`src/rtl/common.sv`:
```
// common: shared operand width, LSU access sizes and controller states
package common;

    localparam int OPERAND_WIDTH = 32;

    typedef enum logic [2:0] {
        SZ_B  = 3'b000,
        SZ_H  = 3'b001,
        SZ_W  = 3'b010,
        SZ_BU = 3'b100,
        SZ_HU = 3'b101
    } lsu_size_e;

    typedef enum logic [1:0] {
        IDLE,
        FIRST,
        SECOND,
        RESP
    } lsu_state_e;

    // stores only allow the signed encodings; loads allow all five
    function automatic logic size_legal(input logic we, input logic [2:0] size);
        return we ? (size inside {SZ_B, SZ_H, SZ_W})
                  : (size inside {SZ_B, SZ_H, SZ_W, SZ_BU, SZ_HU});
    endfunction

endpackage

```
`src/rtl/lsu_mem_ctrl_if.sv`:
```
// lsu_mem_ctrl_if: request/response and data-memory signals of the load/store controller
interface lsu_mem_ctrl_if #(parameter int ADDR_WIDTH = 8);

    logic                             req_valid;
    logic                             req_ready;
    logic                             req_we;
    logic [2:0]                       req_size;
    logic [common::OPERAND_WIDTH-1:0] req_addr;
    logic [common::OPERAND_WIDTH-1:0] req_wdata;
    logic                             resp_valid;
    logic                             resp_err;
    logic [31:0]                      resp_rdata;
    logic                             mem_en;
    logic                             mem_we;
    logic [ADDR_WIDTH-1:0]            mem_addr;
    logic [3:0]                       mem_be;
    logic [31:0]                      mem_wdata;
    logic [31:0]                      mem_rdata;

    modport slave (
        input  req_valid, req_we, req_size, req_addr, req_wdata, mem_rdata,
        output req_ready, resp_valid, resp_err, resp_rdata,
               mem_en, mem_we, mem_addr, mem_be, mem_wdata
    );

    modport master (
        output req_valid, req_we, req_size, req_addr, req_wdata, mem_rdata,
        input  req_ready, resp_valid, resp_err, resp_rdata,
               mem_en, mem_we, mem_addr, mem_be, mem_wdata
    );

endinterface

```
`src/rtl/lsu_align.sv`:
```
// lsu_align: byte-lane placement for stores and extraction/extension for loads
module lsu_align
    import common::*;
(
    input  logic [2:0]  size,
    input  logic [1:0]  off,
    input  logic [31:0] wdata,
    input  logic [31:0] word0,
    input  logic [31:0] word1,
    output logic        split,
    output logic [7:0]  be,
    output logic [63:0] wdata_sh,
    output logic [31:0] rdata_ext
);

    logic        is_b;
    logic        is_h;
    logic [2:0]  nbytes;
    logic [3:0]  mask;
    logic [63:0] rdata_cat;
    logic [31:0] rdata_sh;

    // a split load sees the first word in word0 and the second in word1; otherwise word1 holds the only word
    always_comb begin
        is_b      = size inside {SZ_B, SZ_BU};
        is_h      = size inside {SZ_H, SZ_HU};
        nbytes    = is_b ? 3'd1 : is_h ? 3'd2 : 3'd4;
        mask      = is_b ? 4'b0001 : is_h ? 4'b0011 : 4'b1111;
        split     = ({1'b0, off} + nbytes) > 3'd4;
        be        = {4'b0000, mask} << off;
        wdata_sh  = {32'b0, wdata} << {off, 3'b000};
        rdata_cat = split ? {word1, word0} : {32'b0, word1};
        rdata_sh  = 32'(rdata_cat >> {off, 3'b000});
        rdata_ext = is_b ? {{24{~size[2] & rdata_sh[7]}}, rdata_sh[7:0]}
                  : is_h ? {{16{~size[2] & rdata_sh[15]}}, rdata_sh[15:0]}
                  : rdata_sh;
    end

endmodule

```
`src/rtl/lsu_mem_ctrl.sv`:
```
// lsu_mem_ctrl: one-at-a-time load/store sequencer with misaligned-access splitting
module lsu_mem_ctrl
    import common::*;
#(
    parameter int ADDR_WIDTH = 8
)
(
    input  logic          clk,
    input  logic          rst_n,
    lsu_mem_ctrl_if.slave bus
);

    localparam int                    AW      = ADDR_WIDTH + 2;
    localparam logic [ADDR_WIDTH-1:0] WORD_ONE = 1;

    lsu_state_e    state_q, state_d;
    logic [AW-1:0] addr_q, addr_d;
    logic [2:0]    size_q, size_d;
    logic          we_q, we_d;
    logic          err_q, err_d;
    logic [31:0]   wdata_q, wdata_d;
    logic [31:0]   word0_q, word0_d;
    logic          split;
    logic [7:0]    be;
    logic [63:0]   wdata_sh;
    logic [31:0]   rdata_ext;

    lsu_align u_align (
        .size      (size_q),
        .off       (addr_q[1:0]),
        .wdata     (wdata_q),
        .word0     (word0_q),
        .word1     (bus.mem_rdata),
        .split     (split),
        .be        (be),
        .wdata_sh  (wdata_sh),
        .rdata_ext (rdata_ext)
    );

    // state and captured request; reset aborts any access in flight
    always_ff @(posedge clk or negedge rst_n) begin
        if (!rst_n) begin
            state_q <= IDLE;
            addr_q  <= '0;
            size_q  <= '0;
            we_q    <= 1'b0;
            err_q   <= 1'b0;
            wdata_q <= '0;
            word0_q <= '0;
        end else begin
            state_q <= state_d;
            addr_q  <= addr_d;
            size_q  <= size_d;
            we_q    <= we_d;
            err_q   <= err_d;
            wdata_q <= wdata_d;
            word0_q <= word0_d;
        end
    end

    // sequencing and outputs; memory strobes exist only in FIRST and SECOND
    always_comb begin
        state_d        = state_q;
        addr_d         = addr_q;
        size_d         = size_q;
        we_d           = we_q;
        err_d          = err_q;
        wdata_d        = wdata_q;
        word0_d        = word0_q;
        bus.req_ready  = state_q == IDLE;
        bus.resp_valid = 1'b0;
        bus.resp_err   = 1'b0;
        bus.resp_rdata = '0;
        bus.mem_en     = 1'b0;
        bus.mem_we     = 1'b0;
        bus.mem_addr   = '0;
        bus.mem_be     = '0;
        bus.mem_wdata  = '0;
        case (state_q)
            IDLE: if (bus.req_valid) begin
                addr_d  = bus.req_addr[AW-1:0];
                size_d  = bus.req_size;
                we_d    = bus.req_we;
                wdata_d = bus.req_wdata;
                err_d   = !size_legal(bus.req_we, bus.req_size);
                state_d = err_d ? RESP : FIRST;
            end
            FIRST: begin
                bus.mem_en    = 1'b1;
                bus.mem_we    = we_q;
                bus.mem_addr  = addr_q[AW-1:2];
                bus.mem_be    = be[3:0];
                bus.mem_wdata = wdata_sh[31:0];
                state_d       = split ? SECOND : RESP;
            end
            SECOND: begin
                bus.mem_en    = 1'b1;
                bus.mem_we    = we_q;
                bus.mem_addr  = addr_q[AW-1:2] + WORD_ONE;
                bus.mem_be    = be[7:4];
                bus.mem_wdata = wdata_sh[63:32];
                word0_d       = bus.mem_rdata;
                state_d       = RESP;
            end
            RESP: begin
                bus.resp_valid = 1'b1;
                bus.resp_err   = err_q;
                bus.resp_rdata = (err_q || we_q) ? '0 : rdata_ext;
                state_d        = IDLE;
            end
            default: state_d = IDLE;
        endcase
    end

endmodule

```
`src/flat_wrapper.sv`:
```
// flat-port wrapper written by rule: the top's interface ports become plain ports
module lsu_mem_ctrl_flat import common::*;
#(
    parameter int ADDR_WIDTH = 8
)
  (clk, rst_n, bus_req_valid, bus_req_we, bus_req_size, bus_req_addr, bus_req_wdata, bus_mem_rdata, bus_req_ready, bus_resp_valid, bus_resp_err, bus_resp_rdata, bus_mem_en, bus_mem_we, bus_mem_addr, bus_mem_be, bus_mem_wdata);
  lsu_mem_ctrl_if #(.ADDR_WIDTH(ADDR_WIDTH)) bus_i ();
  input  logic clk;
  input  logic rst_n;
  input wire logic [$bits(bus_i.req_valid)-1:0] bus_req_valid;
  input wire logic [$bits(bus_i.req_we)-1:0] bus_req_we;
  input wire logic [$bits(bus_i.req_size)-1:0] bus_req_size;
  input wire logic [$bits(bus_i.req_addr)-1:0] bus_req_addr;
  input wire logic [$bits(bus_i.req_wdata)-1:0] bus_req_wdata;
  input wire logic [$bits(bus_i.mem_rdata)-1:0] bus_mem_rdata;
  output wire logic [$bits(bus_i.req_ready)-1:0] bus_req_ready;
  output wire logic [$bits(bus_i.resp_valid)-1:0] bus_resp_valid;
  output wire logic [$bits(bus_i.resp_err)-1:0] bus_resp_err;
  output wire logic [$bits(bus_i.resp_rdata)-1:0] bus_resp_rdata;
  output wire logic [$bits(bus_i.mem_en)-1:0] bus_mem_en;
  output wire logic [$bits(bus_i.mem_we)-1:0] bus_mem_we;
  output wire logic [$bits(bus_i.mem_addr)-1:0] bus_mem_addr;
  output wire logic [$bits(bus_i.mem_be)-1:0] bus_mem_be;
  output wire logic [$bits(bus_i.mem_wdata)-1:0] bus_mem_wdata;
  assign bus_i.req_valid = bus_req_valid;
  assign bus_i.req_we = bus_req_we;
  assign bus_i.req_size = bus_req_size;
  assign bus_i.req_addr = bus_req_addr;
  assign bus_i.req_wdata = bus_req_wdata;
  assign bus_i.mem_rdata = bus_mem_rdata;
  assign bus_req_ready = bus_i.req_ready;
  assign bus_resp_valid = bus_i.resp_valid;
  assign bus_resp_err = bus_i.resp_err;
  assign bus_resp_rdata = bus_i.resp_rdata;
  assign bus_mem_en = bus_i.mem_en;
  assign bus_mem_we = bus_i.mem_we;
  assign bus_mem_addr = bus_i.mem_addr;
  assign bus_mem_be = bus_i.mem_be;
  assign bus_mem_wdata = bus_i.mem_wdata;
  lsu_mem_ctrl #(.ADDR_WIDTH(ADDR_WIDTH)) u_core (.clk(clk), .rst_n(rst_n), .bus(bus_i));
endmodule
```
`config.mk`:
```
export PLATFORM = ihp-sg13g2
export DESIGN_NAME = lsu_mem_ctrl_flat
export DESIGN_NICKNAME = d
export VERILOG_FILES = /design/src/rtl/common.sv /design/src/rtl/lsu_mem_ctrl_if.sv /design/src/rtl/lsu_align.sv /design/src/rtl/lsu_mem_ctrl.sv /design/src/flat_wrapper.sv
export SDC_FILE = /design/constraint.sdc
export NUM_CORES = 1
export LEC_CHECK = 0
export CELL_PAD_IN_SITES_DETAIL_PLACEMENT = 0
export CELL_PAD_IN_SITES_GLOBAL_PLACEMENT = 1
export CORE_UTILIZATION = 48
export CTS_BUF_LIST = sg13g2_buf_2
export CTS_CLUSTER_DIAMETER = 30
export DETAILED_ROUTE_END_ITERATION = 10
export DONT_BUFFER_PORTS = 1
export GPL_TIMING_DRIVEN = 0
export HOLD_SLACK_MARGIN = 0.12
export PLACE_DENSITY = 0.77
export SYNTH_ARGS = -nofsm -noshare
export SYNTH_HDL_FRONTEND = slang
export SYNTH_SLANG_ARGS = --single-unit
```
`constraint.sdc`:
```
create_clock -name clk -period 1.8 [get_ports clk]
set_clock_uncertainty 0.2 [all_clocks]
set_input_delay 0.27 -clock clk [delete_from_list [all_inputs] [get_ports clk]]
set_output_delay 0.27 -clock clk [all_outputs]
set_load 0.02 [all_outputs]
```
==> results.json, run 1 <==
{
  "portBuffers": 0,
  "avgViaCountPerCell": 7.45,
  "drc": 0,
  "seq_area_frac_synth_pct": 38.1,
  "cp.arrival_ns": 1.85,
  "cts_inserted_buffers": 17,
  "yosysTopAreaCellShare_pct": 38.1,
  "wl_metal4_microns": 3300,
  "nFillCells": 888,
  "firstDrtPassIters": 5,
  "grt_overflow_total": 0,
  "start_util_pct": 49.1,
  "yosysMostFrequentCell": "mux2_1",
  "ir_worst_vdd_mv": 20.3,
  "drt-total-wl_microns": 34700,
  "clockRootBuffer": "buf_2",
  "wl_per_cell_microns": 42.2,
  "maxSlewHeadroom_pct": 86.8,
  "min_path_type": "register to register",
  "setup_viol": 66,
  "die_x_microns": 181,
  "dp_hpwl_microns": 23200,
  "crit_required_ns": 1.33,
  "cts.sinks": 80,
  "hold_viol": 0,
  "yosys.area.top_type": "dfrbpq_1",
  "violations": "fanout limit, setup timing",
  "cap_violations": 0,
  "endpoint_kind": "primary output",
  "grt_max_degree": 81,
  "die_h_microns": 181,
  "status": "finished with violations",
  "worstMarginPinSlew_ns": 0.331,
  "hold_depth": 1,
  "leakagePower_nw": 547,
  "fin_area_sq_um": 14800,
  "crit_type": "register to primary output",
  "diodes": 0,
  "area_delta_synth_final_pct": 43.9,
  "drt_iter0_markers": 589,
  "rsz0062_at_grt": "true",
  "gr-usage-all-layers_pct": 13.6,
  "path_max_fanout": 8,
  "yosys_warnings": 1,
  "antenna_found_initial": 0,
  "startpoint_type": "register",
  "tns_ns": -17.68,
  "synthesis.nets": 719,
  "finalMaxSlewViolations": 0,
  "setup_slack_ns": -0.521,
  "core_sq_um": 21000,
  "ys.flop_type": "dfrbpq_1",
  "dpl_cell_area_sq_um": 10600,
  "grt_pass1_vias": 5868,
  "yosys-top-cells-area": "dfrbpq_1 38%, mux2_1 23%, a21oi_1 4.8%",
  "synth-seq-cells": 80,
  "die_area_sq_um": 32900,
  "top_level_ports": 184,
  "max_freq_mhz": 431,
  "cts_buffer_depth": 2,
  "final.period_utilization_pct": 129,
  "cts_max_level": 4,
  "avgSynthCellArea_sq_um": 16.7,
  "grt_pass1_wl_microns": 48800,
  "drv_fanout": 2,
  "power_density_nw_per_um2": 905,
  "drt.antenna.violating_nets": 0,
  "synth_common_cells": "133 x mux2_1, 80 x dfrbpq_1, 55 x a21oi_1",
  "dr_wl_metal3_microns": 15200,
  "synth_area_sq_um": 10300,
  "period_minus_slack_ns": 2.32,
  "synth_cell_type_count": 30,
  "synthCells": 616,
  "cts_tree": "done",
  "n_tap_cell": 0,
  "final_layout_size_suffix_gt1_share_pct": 27.5,
  "clk_transition_reported_paths_ns": 0.07,
  "vias": 6126,
  "metal2_length_microns": 16000,
  "final_nets": 927,
  "clk_latency_ns": 0.34,
  "gp_congestion": 0.576,
  "std_cell_rows": 38,
  "r2r_cells": 9
}
-- timing repair --
item / in CTS / in global routing
endpoints found under the hold margin: 160 / 80
setup buffers: 35 / 33
pin swaps: 47 / 38
gates resized for setup: 256 / 74
setup endpoints to repair: 108 / 96
hold buffers: 81 / 2
-- cells by family after synthesis --
group                  count (synthesis)  share of synthesized area [%]
AND/OR/NAND/NOR                      157                           12.7
AO/OA/AOI/OAI                        147                           14.5
multiplexers                         144                           27.5
buffers and inverters                 81                           6.20
flip-flops                            80                           38.1
XOR/XNOR                               7                          0.987
-- worst paths after layout --
kind	start	endpoint	slack (ns)
min in group asynchronous	rst_n	u_core.addr_q[6]	0.44
max in group asynchronous	rst_n	u_core.word0_q[5]	0.89
worst min register to register	u_core.word0_q[3]	u_core.word0_q[3]	0.13
worst max-delay path	u_core.size_q[0]	bus_resp_rdata[6]	-0.52
worst max register to register	u_core.state_q[0]	u_core.size_q[1]	0.09
worst min-delay path	u_core.word0_q[3]	u_core.word0_q[3]	0.13
-- metrics by stage --
| step | cells | hold slack, ns | setup slack (ns) | total power, mW | utilization [%] |
|---|---|---|---|---|---|
| after floorplan | 616 | 0.0623 | 0.00932 | 8.12 | - |
| after global placement | 616 | 0.0745 | -0.237 | 9.36 | 49.1 |
| after detailed placement | 664 | 0.0806 | -0.937 | 9.72 | 50.8 |
| after CTS | 791 | -0.168 | -0.504 | 12.3 | 66.4 |
| after global routing | 822 | 0.142 | -0.660 | 13.9 | 70.7 |
| final | 822 | 0.130 | -0.521 | 13.4 | 70.7 |
-- layout make-up --
class                           count  area, sq um  area share (%)
Clock buffer                       17          154            1.04
Multi-Input combinational cell    455         6030            40.7
Inverter                           25          196            1.32
Sequential cell                    80         3930            26.5
Buffer                             49         1030            6.98
Timing Repair Buffer              196         3480            23.5
-- worst max-delay path, stage by stage, from the launching register on --
cell      delay (ns)
dfrbpq_2        0.21
buf_8           0.07
a21o_2          0.13
buf_16          0.08
buf_1           0.15
buf_8           0.12
buf_8           0.08
mux2_1          0.18
mux2_1          0.13
a221oi_1        0.24
inv_2           0.11
-- cells in the final DEF (no fill, tap or decap), drive strengths merged --
cell / synthesis / layout
mux4: 11 / 11
buf: 56 / 180
and2: 10 / 10
inv: 25 / 25
dlygate4sd3: 0 / 82
nor3: 19 / 19
nand4: 2 / 2
or2: 3 / 3
xnor2: 3 / 3
nor2b: 11 / 11
o21ai: 42 / 42
nand3: 10 / 10
a221oi: 8 / 8
or3: 1 / 1
a22oi: 29 / 29
nand2b: 5 / 5
nor2: 42 / 42
a21oi: 65 / 65
xor2: 4 / 4
nor4: 1 / 1
dfrbpq: 80 / 80
mux2: 133 / 133
nand2: 47 / 47
and3: 6 / 6
a21o: 3 / 3
-- state kept, by name (all words and copies together) (netlist names) --
register        flops
u_core.we_q         1
u_core.err_q        1
u_core.addr_q      10
u_core.wdata_q     32
u_core.size_q       3
u_core.word0_q     31
u_core.state_q      2
-- power breakdown --
part / switching, mW / internal [mW]
clock: 0.414 / 0.185
sequential: 0.483 / 3.63
combinational: 4.02 / 4.67
-- layer usage --
metal | vias to the layer above | part of all wire (%) | track usage, %
Metal2 | 2934 | 46 | 32.9
Metal3 | 481 | 44 | 21.5
Metal4 | 15 | 9.5 | 1.24
Metal5 | - | 0.56 | 0
Metal1 | 2696 | - | -
Power figures use the tool's default switching activity.
==> inputs of run 2 (changes only) <==
CORE_UTILIZATION = 51   (was 48)
PLACE_DENSITY = 0.81   (was 0.77)
==> results.json, run 2 (synthesis gave the netlist of run 1 again) <==
{
  "final_nets": 920,
  "portBuffers": 0,
  "layout_common_cells": "133 x mux2_1, 83 x dlygate4sd3_1, 71 x dfrbpq_1",
  "clk_latency_ns": 0.33,
  "crit_required_ns": 1.33,
  "cts_inserted_buffers": 17,
  "ir_worst_vdd_mv": 12.5,
  "cts_buffer_depth": 2,
  "grt_overflow_total": 0,
  "hold_depth": 1,
  "drt-total-wl_microns": 34100,
  "firstDrtPassIters": 5,
  "core_sq_um": 19800,
  "startpoint_type": "register",
  "vias": 5970,
  "cp.arrival_ns": 1.88,
  "reg2reg_slack_ns": 0.07,
  "avgViaCountPerCell": 7.33,
  "drt_iter0_markers": 503,
  "clk_transition_reported_paths_ns": 0.07,
  "leakagePower_nw": 491,
  "grt_pass1_vias": 5913,
  "cts_tree": "done",
  "area_delta_synth_final_pct": 43.1,
  "grt_max_degree": 81,
  "hold_viol": 0,
  "r2r_end": "u_core.word0_q[25]",
  "r2r_cells": 8,
  "finalMaxSlewViolations": 0,
  "gp_congestion": 0.563,
  "fin_cells": 815,
  "die_h_microns": 177,
  "hold_path_end": "u_core.word0_q[3]",
  "final_layout_size_suffix_gt1_share_pct": 26.7,
  "crit_type": "register to primary output",
  "cap_violations": 0,
  "antenna_found_initial": 0,
  "min_path_type": "register to register",
  "drt.antenna.violating_nets": 0,
  "final.period_utilization_pct": 131,
  "clockRootBuffer": "buf_2",
  "mostFrequentLayoutCell": "mux2_1",
  "top_regs": "u_core.wdata_q (32), u_core.word0_q (31), u_core.addr_q (10)",
  "cpMaxStageDelayCell": "mux4_1",
  "diodes": 0,
  "start_util_pct": 52.0,
  "drv_fanout": 2,
  "r2r-start": "u_core.state_q[0]",
  "cts.sinks": 80,
  "path_max_fanout": 8,
  "wl_per_cell_microns": 41.8,
  "power_density_nw_per_um2": 911,
  "status": "finished with violations",
  "maxSlewHeadroom_pct": 86.9,
  "cts_max_level": 4,
  "die_area_sq_um": 31400,
  "rsz0062_at_grt": "true",
  "max_freq_mhz": 425,
  "drc": 0,
  "top_level_ports": 184,
  "nFillCells": 753,
  "setup_viol": 68,
  "finalCoreUtilization_pct": 74.4,
  "largest_reg_flops": 32,
  "n_tap_cell": 0,
  "crit_path_frequent_cell": "buf_16",
  "grt_pass1_wl_microns": 48400,
  "violations": "fanout limit, setup timing",
  "worstMarginPinSlew_ns": 0.329,
  "largest-register": "u_core.wdata_q",
  "period_minus_slack_ns": 2.35,
  "slowest_delay_ns": 0.24,
  "std_cell_rows": 37,
  "min_from": "u_core.word0_q[3]",
  "gr-usage-all-layers_pct": 14.2,
  "setup_slack_ns": -0.552,
  "endpoint_kind": "primary output",
  "die_x_microns": 177,
  "place_inst": 664,
  "cp-startpoint": "u_core.size_q[1]",
  "dp_hpwl_microns": 22700,
  "path_cells": "buf_8, a21o_2, buf_16, mux2_1, mux4_1, a221oi_1, buf_4, buf_16, buf_16, a21oi_2"
}
==> run 2: metrics by stage <==
stage / hold WS [ns] / total power, mW / instance area (sq um) / setup WS, ns / TNS [ns]
6_report: 0.131 / 13.4 / 14700 / -0.552 / -22.52
5_1_grt: 0.146 / 14.0 / 14700 / -0.638 / -30.27
4_1_cts: -0.171 / 12.6 / 14200 / -0.515 / -24.85
3_5_place_dp: 0.0761 / 9.67 / 10600 / -0.827 / -36.59
3_3_place_gp: 0.0753 / 9.31 / 10300 / -0.171 / -7.06
2_1_floorplan: 0.0623 / 8.12 / 10300 / 0.00932 / 0
==> run 2: final cells by class <==
class	instances	area, sq um	share of cell area [%]
multi-input cells	455	6040	41.0
flip-flops and latches	80	3940	26.7
repair buffers	193	3490	23.7
plain buffers	45	918	6.23
inverters	25	196	1.33
clock buffers	17	154	1.05
==> run 2: report_power, final <==
part           switching (mW)  internal [mW]  total [mW]
logic                    4.01           4.67        8.68
registers               0.497           3.64        4.14
clock network           0.422          0.185       0.607
total                    4.93           8.49        13.4
==> run 2: critical path: cells and delay by family, from the launching register on <==
family | cells | cell delay, ns
mux | 2 | 0.37
compound gates | 3 | 0.49
flops | 1 | 0.20
buf+inv | 5 | 0.48
==> run 2: how the worst max path moves through the flow <==
stage / endpoint / slack [ns] / depth (start not counted)
6_report: bus_resp_rdata[29] / -0.55 / 10
5_1_grt: bus_resp_rdata[29] / -0.64 / 10
4_1_cts: bus_resp_rdata[29] / -0.52 / 11
3_5_place_dp: bus_resp_rdata[29] / -0.83 / 12
3_3_place_gp: bus_mem_wdata[16] / -0.17 / 6
2_1_floorplan: bus_resp_rdata[20] / 0.009 / 9
==> run 2: routing by layer <==
metal | global-route usage [%] | part of all wire, % | routed length, microns
Metal2 | 34.7 | 47 | 15900
Metal3 | 21.9 | 44 | 14900
Metal4 | 1.29 | 9.0 | 3050
Metal5 | 0.193 | 0.81 | 276
==> run 2: timing repair <==
action,CTS,global route
resized for setup,261,72
endpoints found under the hold margin,160,80
hold buffers,82,2
setup buffers,47,23
setup endpoints to repair,99,97
gates cloned,0,0
pin swaps,44,30
==> inputs of run 3 (changes only) <==
clock period = 2.2 ns   (was 1.8 ns; I/O delays follow)
==> results.json, run 3 (synthesis gave the netlist of run 1 again) <==
{
  "wl_per_cell_microns": 39.9,
  "grt_max_degree": 81,
  "core_sq_um": 19800,
  "critical_path_buf_inv_count": 8,
  "dp_hpwl_microns": 22700,
  "clk_latency_ns": 0.34,
  "cpMaxStageDelayCell": "dfrbpq_2",
  "rsz0062_at_grt": "true",
  "area_delta_synth_final_pct": 28.8,
  "start_util_pct": 52.0,
  "cts_max_level": 4,
  "maxSlewHeadroom_pct": 87.1,
  "clockRootBuffer": "buf_2",
  "final_nets": 893,
  "min_from": "u_core.word0_q[3]",
  "diodes": 0,
  "cts_inserted_buffers": 17,
  "cp.arrival_ns": 1.79,
  "path_cells": "buf_2, buf_8, buf_2, buf_8, buf_4, buf_8, buf_1, buf_1, a21oi_1, o21ai_1, a21oi_2",
  "cts.sinks": 80,
  "grt_pass1_wl_microns": 45400,
  "clk_transition_reported_paths_ns": 0.07,
  "cp-startpoint": "u_core.addr_q[1]",
  "r2r-start": "u_core.state_q[1]",
  "status": "finished with violations",
  "path_delay_family": "buffers and inverters",
  "post-place-ws_ns": -0.487,
  "cap_violations": 0,
  "top_regs": "u_core.wdata_q (32), u_core.word0_q (31), u_core.addr_q (10)",
  "period_minus_slack_ns": 2.32,
  "top_layer_used": "Metal5",
  "ir_worst_vdd_mv": 10.9,
  "layout_common_cells": "133 x mux2_1, 83 x dlygate4sd3_1, 76 x dfrbpq_1",
  "finalMaxSlewViolations": 0,
  "grt_overflow_total": 0,
  "drt.antenna.violating_nets": 0,
  "seq_area_sq_um": 3930,
  "holdWs_ns": 0.130,
  "mostFrequentLayoutCell": "mux2_1",
  "cts_tree": "done",
  "drt_iter0_markers": 418,
  "final_layout_size_suffix_gt1_share_pct": 19.8,
  "firstDrtPassIters": 5,
  "antenna_found_initial": 0,
  "multi_input_area_sq_um": 5920,
  "crit_path_frequent_cell": "buf_8",
  "hold_viol": 0,
  "violations": "fanout limit, setup timing",
  "drt-total-wl_microns": 31400,
  "avgViaCountPerCell": 7.24,
  "final.period_utilization_pct": 105,
  "gp_congestion": 0.563,
  "dr_wl_metal3_microns": 14300,
  "grt_pass1_vias": 5736,
  "drc": 0,
  "leakagePower_nw": 532,
  "portBuffers": 0,
  "worstMarginPinSlew_ns": 0.325,
  "crit_required_ns": 1.67,
  "gr-usage-all-layers_pct": 13.3,
  "crit_type": "register to primary output",
  "fin_cells": 788,
  "startpoint_type": "register",
  "path_max_fanout": 8,
  "endpoint_kind": "primary output",
  "die_area_sq_um": 31400,
  "nFillCells": 896,
  "setup_viol": 17,
  "largest-register": "u_core.wdata_q",
  "finalPower_mw": 9.54,
  "drv_fanout": 2,
  "top_level_ports": 184,
  "largest_reg_flops": 32,
  "slowest_delay_ns": 0.22,
  "wl_metal4_microns": 2640,
  "n_tap_cell": 0,
  "finalCoreUtilization_pct": 67.0,
  "die_x_microns": 177,
  "place_inst": 664,
  "die_h_microns": 177,
  "setup_slack_ns": -0.119,
  "cts_buffer_depth": 2,
  "std_cell_rows": 37,
  "vias": 5708,
  "metal2_length_microns": 14300,
  "min_path_type": "register to register",
  "max_freq_mhz": 431,
  "power_density_nw_per_um2": 720
}
==> run 3: cell types whose count changed in the layout (fill, tap and decap cells not counted), moves of 8 or more <==
| cell | change |
|---|---|
| buf_16 | -29 |
| nor2_1 | +17 |
| nor2_2 | -17 |
| buf_4 | +13 |
| buf_1 | -11 |
| inv_1 | +9 |
| inv_2 | -8 |
==> run 3: path summary, 6_finish.rpt <==
| check | slack (ns) | depth (start not counted) | to |
|---|---|---|---|
| min in group asynchronous | 0.51 | 2 | u_core.word0_q[16] |
| max | -0.12 | 11 | bus_resp_rdata[29] |
| max in group asynchronous | 1.24 | 2 | u_core.wdata_q[11] |
| min reg2reg | 0.13 | 1 | u_core.word0_q[3] |
| max reg2reg | 0.20 | 8 | u_core.err_q |
| min | 0.13 | 1 | u_core.word0_q[3] |
==> run 3: area by class of cell <==
| class | instances | area share [%] |
|---|---|---|
| Inverter | 25 | 1.15 |
| Multi-Input combinational cell | 455 | 44.6 |
| Buffer | 50 | 4.43 |
| Timing Repair Buffer | 161 | 19.0 |
| Sequential cell | 80 | 29.6 |
| Clock buffer | 17 | 1.16 |
==> run 3: repair_timing <==
item | in CTS | in global routing
resized for setup | 135 | 51
pin swaps | 21 | 21
setup endpoints to repair | 71 | 71
endpoints found under the hold margin | 160 | 80
hold buffers | 82 | 2
setup buffers | 20 | 13
==> run 3: power by group <==
part	switching [mW]	internal, mW
logic	2.91	2.81
clock network	0.337	0.151
registers	0.370	2.97
total	3.61	5.93
==> run 3: layer usage <==
metal   vias up  track usage (%)
Metal4       18             1.27
Metal1     2628                -
Metal5        -                0
Metal2     2697             31.2
Metal3      365             21.6
==> run 3: through the flow <==
step	TNS (ns)	area (sq um)
after global routing	-4.42	13300
after CTS	-3.07	12900
after global placement	0	10300
after detailed placement	-12.53	10600
after floorplan	0	10300
final	-1.27	13300
